==> src/rtl/des_key_sequencer_dec.sv <==
// des_key_sequencer_dec: iterative DES key schedule for a round-serial decrypt core.
// One PC1 load, then one rotating C/D register pair feeding a single PC2,
// emitting K16..K1 (one subkey per valid/ready handshake).
// Optional build macro DES_KS_BIDIR_EN adds an `encrypt` input that selects
// K1..K16 order (left rotations) instead of the default decryption order.
module des_key_sequencer_dec (
    input  logic        clk,
    input  logic        rst_n,
    input  logic        start,
    input  logic [63:0] key,
`ifdef DES_KS_BIDIR_EN
    input  logic        encrypt,
`endif
    input  logic        subkey_ready,
    output logic        subkey_valid,
    output logic [47:0] subkey,
    output logic [3:0]  round_idx,
    output logic        busy,
    output logic        done
);

    // DES bit numbering: position 1 is the MSB of the source vector.
    localparam logic [0:55][5:0] PC1_TAB = {
        6'd57, 6'd49, 6'd41, 6'd33, 6'd25, 6'd17, 6'd9,
        6'd1,  6'd58, 6'd50, 6'd42, 6'd34, 6'd26, 6'd18,
        6'd10, 6'd2,  6'd59, 6'd51, 6'd43, 6'd35, 6'd27,
        6'd19, 6'd11, 6'd3,  6'd60, 6'd52, 6'd44, 6'd36,
        6'd63, 6'd55, 6'd47, 6'd39, 6'd31, 6'd23, 6'd15,
        6'd7,  6'd62, 6'd54, 6'd46, 6'd38, 6'd30, 6'd22,
        6'd14, 6'd6,  6'd61, 6'd53, 6'd45, 6'd37, 6'd29,
        6'd21, 6'd13, 6'd5,  6'd28, 6'd20, 6'd12, 6'd4
    };

    localparam logic [0:47][5:0] PC2_TAB = {
        6'd14, 6'd17, 6'd11, 6'd24, 6'd1,  6'd5,
        6'd3,  6'd28, 6'd15, 6'd6,  6'd21, 6'd10,
        6'd23, 6'd19, 6'd12, 6'd4,  6'd26, 6'd8,
        6'd16, 6'd7,  6'd27, 6'd20, 6'd13, 6'd2,
        6'd41, 6'd52, 6'd31, 6'd37, 6'd47, 6'd55,
        6'd30, 6'd40, 6'd51, 6'd45, 6'd33, 6'd48,
        6'd44, 6'd49, 6'd39, 6'd56, 6'd34, 6'd53,
        6'd46, 6'd42, 6'd50, 6'd36, 6'd29, 6'd32
    };

    typedef enum logic [1:0] {
        IDLE = 2'd0,
        EMIT = 2'd1,
        FIN  = 2'd2
    } state_t;

    function automatic logic [55:0] pc1(input logic [63:0] k);
        logic [55:0] r;
        logic [5:0]  pos;
        r = '0;
        for (int i = 0; i < 56; i++) begin
            pos       = 6'(7'd64 - 7'(PC1_TAB[i]));
            r[55 - i] = k[pos];
        end
        return r;
    endfunction

    function automatic logic [47:0] pc2(input logic [55:0] cd);
        logic [47:0] r;
        logic [5:0]  pos;
        r = '0;
        for (int i = 0; i < 48; i++) begin
            pos       = 6'(7'd56 - 7'(PC2_TAB[i]));
            r[47 - i] = cd[pos];
        end
        return r;
    endfunction

    // Per-round shift s[n], n = 1..16; the table sums to 28 so C16D16 == C0D0.
    function automatic logic [1:0] shift_amt(input logic [4:0] n);
        if (n == 5'd1 || n == 5'd2 || n == 5'd9 || n == 5'd16)
            return 2'd1;
        else
            return 2'd2;
    endfunction

    function automatic logic [27:0] ror28(input logic [27:0] x, input logic [1:0] n);
        case (n)
            2'd1:    return {x[0], x[27:1]};
            2'd2:    return {x[1:0], x[27:2]};
            default: return x;
        endcase
    endfunction

    function automatic logic [27:0] rol28(input logic [27:0] x, input logic [1:0] n);
        case (n)
            2'd1:    return {x[26:0], x[27]};
            2'd2:    return {x[25:0], x[27:26]};
            default: return x;
        endcase
    endfunction

    state_t      state, state_nxt;
    logic [27:0] c_reg, d_reg;
    logic [55:0] pc1_key;
    logic        enc_mode;
    logic        handshake;
    logic        last_round;
    logic [1:0]  rot_dec, rot_enc;

    assign pc1_key    = pc1(key);
    assign handshake  = (state == EMIT) && subkey_ready;
    assign last_round = (round_idx == 4'd15);
    // Decrypt walks C(16-i) -> C(15-i) with ROR by s[16-i]; encrypt walks
    // C(i+1) -> C(i+2) with ROL by s[i+2].
    assign rot_dec    = shift_amt(5'(5'd16 - {1'b0, round_idx}));
    assign rot_enc    = shift_amt(5'({1'b0, round_idx} + 5'd2));
    assign subkey     = pc2({c_reg, d_reg});

`ifdef DES_KS_BIDIR_EN
    logic enc_q;

    // Capture the direction with the key so it stays fixed for the whole schedule.
    always_ff @(posedge clk or negedge rst_n) begin
        if (!rst_n)
            enc_q <= 1'b0;
        else if (state == IDLE && start)
            enc_q <= encrypt;
    end

    assign enc_mode = enc_q;
`else
    assign enc_mode = 1'b0;
`endif

    // State register.
    always_ff @(posedge clk or negedge rst_n) begin
        if (!rst_n)
            state <= IDLE;
        else
            state <= state_nxt;
    end

    // Next-state and control outputs; outputs decode state only, never inputs.
    always_comb begin
        state_nxt    = state;
        subkey_valid = 1'b0;
        busy         = 1'b0;
        done         = 1'b0;
        case (state)
            IDLE: begin
                if (start)
                    state_nxt = EMIT;
            end
            EMIT: begin
                subkey_valid = 1'b1;
                busy         = 1'b1;
                if (handshake && last_round)
                    state_nxt = FIN;
            end
            FIN: begin
                done      = 1'b1;
                state_nxt = IDLE;
            end
            default: state_nxt = IDLE;
        endcase
    end

    // C/D load on start, rotate on each non-final handshake, round counter tracking.
    always_ff @(posedge clk or negedge rst_n) begin
        if (!rst_n) begin
            c_reg     <= '0;
            d_reg     <= '0;
            round_idx <= '0;
        end else begin
            case (state)
                IDLE: begin
                    if (start) begin
`ifdef DES_KS_BIDIR_EN
                        if (encrypt) begin
                            c_reg <= rol28(pc1_key[55:28], 2'd1);
                            d_reg <= rol28(pc1_key[27:0], 2'd1);
                        end else begin
                            c_reg <= pc1_key[55:28];
                            d_reg <= pc1_key[27:0];
                        end
`else
                        c_reg <= pc1_key[55:28];
                        d_reg <= pc1_key[27:0];
`endif
                        round_idx <= '0;
                    end
                end
                EMIT: begin
                    if (handshake && !last_round) begin
                        if (enc_mode) begin
                            c_reg <= rol28(c_reg, rot_enc);
                            d_reg <= rol28(d_reg, rot_enc);
                        end else begin
                            c_reg <= ror28(c_reg, rot_dec);
                            d_reg <= ror28(d_reg, rot_dec);
                        end
                        round_idx <= round_idx + 4'd1;
                    end
                end
                FIN: begin
                    round_idx <= '0;
                end
                default: begin
                    round_idx <= '0;
                end
            endcase
        end
    end

endmodule

==> config.mk <==
export PLATFORM = asap7
export DESIGN_NAME = des_key_sequencer_dec
export DESIGN_NICKNAME = d
export VERILOG_FILES = /design/src/rtl/des_key_sequencer_dec.sv
export SDC_FILE = /design/constraint.sdc
export NUM_CORES = 1
export LEC_CHECK = 0
export ABC_AREA = 1
export BUFFER_PORTS_ARGS = -buffer_cell BUFx4_ASAP7_75t_R
export CAP_MARGIN = 15
export CORE_ASPECT_RATIO = 1.1
export CORE_MARGIN = 0.5
export CORE_UTILIZATION = 60
export CORNER = BC
export CTS_CLUSTER_SIZE = 28
export DETAILED_ROUTE_END_ITERATION = 10
export PLACE_DENSITY = 0.86
export RECOVER_POWER = 100
export SYNTH_ARGS = -nofsm -noshare
export SYNTH_HDL_FRONTEND = slang
export SYNTH_SLANG_ARGS = --single-unit
==> constraint.sdc <==
# times in ps, capacitances in fF
create_clock -name clk -period 450 [get_ports clk]
set_input_delay 67.5 -clock clk [delete_from_list [all_inputs] [get_ports clk]]
set_output_delay 67.5 -clock clk [all_outputs]
set_load 0.5 [all_outputs]
==> results.cfg, run 1 <==
[placed_design]
place_hpwl_um = 1150
portBuffers = 114
gp_congestion = 0.523

[synth]
yosys-top-cells-area = AOI21x1 31%, DFFASRHQNx1 27%, NOR3x1 11%
synth_compound_area_frac = 0.389
ys_top_cells_by_count = 226 x AOI21x1, 86 x BUFx2, 64 x INVx1
async_flop_share = 1.00
syn_inst = 672
synth_fa_ha_area_frac = 0
synth_flop_cell = DFFASRHQNx1
ys_seq_area_frac = 0.272
synth_most_common_cell = AOI21x1
synth_xor_area_frac = 0.00186
syn_avg_cell_area_um2 = 0.129
synth_area_um2 = 86.4
synth_top_area_share = 0.305
ys_seq_elements = 62
synth_cell_types = 23
ys_warn_count = 1
synth_comb_area_leader = compound AO/OA/AOI/OAI gates
synth_top_cell_by_area = AOI21x1
yosys.area_share.simple = 0.195

[final_layout]
fill_cells = 735
diodes = 0
drive_above_1_share = 0.270
area_growth_pct = 12.5
nets = 827

[setup_path]
r2r-end = d_reg[0]$_DFFE_PN0P_
worstSetupEndpointType = flip-flop
reg2reg_depth = 8
startpoint_type = flip-flop
cp_data_required_time_ps = 482
r2r_setup_slack_ps = 71
critPathKind = flip-flop to flip-flop
worst_ep_arrival_time_ps = 411
r2r_start = state[1]$_DFFE_PN0P_
crit_fanout = 58

[timing]
finalCritPeriodShare = 0.841
finalCriticalPeriod_ps = 379
finalSetupViolCount = 0
fmax_mhz = 2640
relSlewSlack = 0.153
hold_viol_final = 0
worst_slew_pin_slew_ps = 271
tns_ps = 0
report.final.slew_viol_count = 0
rsz0062_at_grt = false
fin_skew_ps = 3.01

[run]
max-cap-violations = 0

[die]
rows = 46
coreArea_um2 = 142
die_y_um = 13.6
start_util = 0.611
die_x_um = 12.4
dieArea_um2 = 169
num_io_pins = 123

[hold_path]
hp-class = input port to flip-flop
hold_path_startpoint = start
min_path_cells = 3
min_to = state[0]$_DFFE_PN0P_

[cts]
clock_path_buffers = 2
cts_root_buf = BUFx4
cts_tree = done
postCtsSetupRepairBufs = 0
cts-hold-fix-buffers = 0
insertion_delay_ps = 47
cts_resized = 0
htreeDepth = 3
cts.sinks = 62
numCtsBuffers = 9
cts.clk_slew.worst_paths_ps = 16

[global_route]
grt_pass1_vias = 6086
grt_usage = 0.129
grt_max_degree = 63
grt_pass1_wl_um = 2800
grt_overflow_total = 0

[route]
wl_per_cell_um = 1.99
final_antenna_net_count = 0
detail_route.wirelength_um = 1700
drc = 0
vias = 6184
first_pass_iters = 4
viasPerCell = 7.22
drt_iter0_markers = 136

[power_and_ir_drop]
powerDensity_nw_per_um2 = 21600
p_total_uw = 2100
leakage_uw = 0.0468
irDropWorstVdd_uv = 7750

[status]
status = completed
## power by group
| group | switching (uW) | internal, uW |
|---|---|---|
| Combinational | 804 | 605 |
| Clock | 79.7 | 76.4 |
| Sequential | 149 | 381 |
| Total | 1030 | 1060 |
## kinds of logic (layout without fill, tap and decap cells)
group / Yosys count / after routing
and+or+nand+nor: 141 / 141
AOI/OAI and AO/OA: 289 / 289
DFF: 62 / 62
xor gates and xnor gates: 1 / 1
buffers and inverters: 178 / 209
other: 1 / 62
## layout by cell type (no fill, tap or decap), drive strengths merged
master	count
XOR2	1
OAI21	60
NAND2	10
AND2	58
AND3	1
AO21	3
NOR3	57
TIEHI	62
DFFASRHQN	62
AOI21	226
NAND3	3
BUF	140
INV	69
NOR2	12
## stage by stage
stage	instances	setup slack, ps	util	hold slack, ps	cell area, um2
floorplan	733	234	-	44.9	89.1
global placement	840	131	0.677	46.9	95.7
finish	856	71.3	0.687	42.1	97.2
global route	856	57.0	0.687	40.0	97.2
detailed placement	840	129	0.677	48.5	95.7
CTS	856	121	0.688	41.4	97.4
## worst max path at each step
stage,cells after the start,slack [ps],startpoint,endpoint
2_1_floorplan,5,234,state[1]$_DFFE_PN0P_,done
3_3_place_gp,8,131,state[1]$_DFFE_PN0P_,d_reg[0]$_DFFE_PN0P_
3_5_place_dp,8,129,state[1]$_DFFE_PN0P_,d_reg[0]$_DFFE_PN0P_
4_1_cts,4,121,state[1]$_DFFE_PN0P_,done
5_1_grt,8,57,state[1]$_DFFE_PN0P_,d_reg[0]$_DFFE_PN0P_
6_report,8,71,state[1]$_DFFE_PN0P_,d_reg[0]$_DFFE_PN0P_
## critical path, stage by stage, from the launching register on
cell and delay, ps:
DFFASRHQNx1 53, BUFx6f 50, NAND2x1 20, NOR2x1 12
NOR2x1 19, NAND2x1 116, BUFx3 50, NOR3x1 18
AOI21x1 14
## final cells by class
class / instances / area [um2] / area share
well taps: 92 / 2.68 / 0.0276
clock inverters: 3 / 0.219 / 0.00225
flip-flops and latches: 62 / 23.5 / 0.242
repair buffers: 127 / 13.1 / 0.134
clock buffers: 13 / 1.41 / 0.0146
inverters: 66 / 2.93 / 0.0302
tie cells: 62 / 2.71 / 0.0279
multi-input cells: 431 / 50.7 / 0.521
## metal layers
layer / routed length [um] / vias to the layer above / global-route usage
M7: 0 / - / 0
M6: 0 / 0 / 0
M5: 60 / 0 / 0.0344
M4: 182 / 76 / 0.0323
M3: 891 / 458 / 0.272
M2: 567 / 3348 / 0.287
M1: - / 2302 / -
(Power assumes the default switching activity.)
==> inputs of run 2 (changes only) <==
Settings changed: CORE_UTILIZATION 60 to 58, PLACE_DENSITY 0.86 to 0.84.
Clock period 450 ps to 360 ps, I/O delays scaled along.
==> run 2 against run 1 <==
Utilization shrank 1.9 points. Total power grew 25%. Sequential power rose by 24%. First-iteration DRC count down 32%. Combinational power increased by 24%. Worst setup slack worse by 36 ps.
==> results.cfg, run 2 (synthesized netlist as in run 1, its figures left out) <==
[placed_design]
portBuffers = 114
gp_congestion = 0.549
place_hpwl_um = 1190

[setup_path]
r2r-end = c_reg[15]$_DFFE_PN0P_
cp_data_required_time_ps = 391
crit_chain = BUFx6f, NAND2x1, NOR2x1, NOR2x1, NAND2x2, BUFx2, NOR3x1, AOI21x1
slowest_stage = DFFASRHQNx1
r2r_setup_slack_ps = 35
startpoint_type = flip-flop
crit_top_cell = NOR2x1
crit_start = state[1]$_DFFE_PN0P_
crit_fanout = 58
worstSetupEndpointType = flip-flop
critPathKind = flip-flop to flip-flop
worstPathBufferInverterCount = 2
crit_family = simple AND/OR/NAND/NOR gates
worst_ep_arrival_time_ps = 356
r2r_start = state[1]$_DFFE_PN0P_
slowest_delay_ps = 53
reg2reg_depth = 8

[final_layout]
drive_above_1_share = 0.274
layout_commonest_cell = AOI21x1
diodes = 0
final_cell_mix = 226 x AOI21x1, 122 x BUFx4, 65 x INVx1
multi_input_area_um2 = 50.7
nets = 833
regArea_um2 = 23.5
fill_cells = 767
area_growth_pct = 13.3

[timing]
report.final.slew_viol_count = 0
fin_skew_ps = 2.71
rsz0062_at_grt = false
hold-worst-slack_ps = 28.8
hold_viol_final = 0
relSlewSlack = 0.285
worst_slew_pin_slew_ps = 229
fmax_mhz = 3080
tns_ps = 0
finalCritPeriodShare = 0.903
finalSetupViolCount = 0
finalCriticalPeriod_ps = 325

[die]
die_y_um = 13.8
coreArea_um2 = 147
die_x_um = 12.6
start_util = 0.589
dieArea_um2 = 174
rows = 47
num_io_pins = 123

[cts]
postCtsSetupRepairBufs = 0
cts_tree = done
numCtsBuffers = 9
insertion_delay_ps = 46
cts_resized = 0
cts-hold-fix-buffers = 0
cts_root_buf = BUFx4
clock_path_buffers = 2
cts.sinks = 62
htreeDepth = 3
cts.clk_slew.worst_paths_ps = 15

[power_and_ir_drop]
power.internal_uw = 1340
swShare = 0.490
power_frac_clock = 0.080
irDropWorstVdd_uv = 8750
pwr-share-seq = 0.252
combPwrFrac = 0.668
leakage_uw = 0.0476
p_sw_uw = 1290
powerDensity_nw_per_um2 = 26800

[global_route]
grt_usage = 0.123
grt_pass1_vias = 6004
grt_overflow_total = 0
grt_pass1_wl_um = 2820
grt_max_degree = 63

[route]
wl_per_cell_um = 1.98
drc = 0
drt_iter0_markers = 92
wl_m4_um = 160
wirelength_m2_um = 581
vias = 6288
first_pass_iters = 3
final_antenna_net_count = 0
wl_m3_um = 890
viasPerCell = 7.30
detail_route.wirelength_um = 1700

[run]
max-cap-violations = 0

[hold_path]
min_path_cells = 3
hp-class = input port to flip-flop
min_to = state[0]$_DFFE_PN0P_
hold_path_startpoint = start

[status]
status = completed
## run 2: changes by cell type in the layout (fill, tap and decap cells not counted), sizes merged
| cell | before | now |
|---|---|---|
| BUF | 140 | 146 |
| INV | 69 | 66 |
## run 2: worst reg2reg max path, delay by kind of cell, from the launching register on
family	cells	stage delay (ps)
simple gates	5	139
buf+inv	2	105
flops	1	53
compound gates	1	13
## run 2: layout make-up
type | count | area share
clock buffers | 13 | 0.0177
repair buffers | 133 | 0.139
multi-input cells | 431 | 0.518
well taps | 94 | 0.0280
inverters | 66 | 0.0299
flip-flops and latches | 62 | 0.240
tie cells | 62 | 0.0277
## run 2: power groups by stage
stage / clock (uW) / sequential [uW] / combinational [uW]
after CTS: 212 / 660 / 1750
after global routing: 221 / 671 / 1830
after floorplan: 0 / 641 / 1540
after detailed placement: 0 / 666 / 1750
final: 211 / 661 / 1750
after global placement: 0 / 661 / 1720
## run 2: worst max-delay path by stage
stage / endpoint / depth (start not counted) / slack [ps]
floorplan: done / 5 / 157
finish: c_reg[15]$_DFFE_PN0P_ / 8 / 35
global placement: c_reg[15]$_DFFE_PN0P_ / 8 / 70
global route: c_reg[15]$_DFFE_PN0P_ / 8 / 23
detailed placement: c_reg[15]$_DFFE_PN0P_ / 8 / 69
CTS: busy / 4 / 48
## run 2: metal layers
| metal | global-route usage | part of all wire | vias up |
|---|---|---|---|
| M1 | - | - | 2311 |
| M2 | 0.277 | 0.34 | 3452 |
| M3 | 0.257 | 0.52 | 442 |
| M4 | 0.0211 | 0.094 | 83 |
| M5 | 0.0439 | 0.042 | 0 |
| M6 | 0 | 0 | 0 |
| M7 | 0 | 0 | - |
## run 2: stage by stage
step / util / area, um2 / std cells / setup slack (ps) / power [uW]
after floorplan: - / 89.1 / 733 / 157 / 2180
after global placement: 0.657 / 96.4 / 848 / 69.7 / 2380
after detailed placement: 0.657 / 96.4 / 848 / 68.5 / 2410
after CTS: 0.669 / 98.1 / 861 / 47.9 / 2620
after global routing: 0.668 / 97.9 / 861 / 23.1 / 2720
final: 0.668 / 97.9 / 861 / 35.0 / 2630
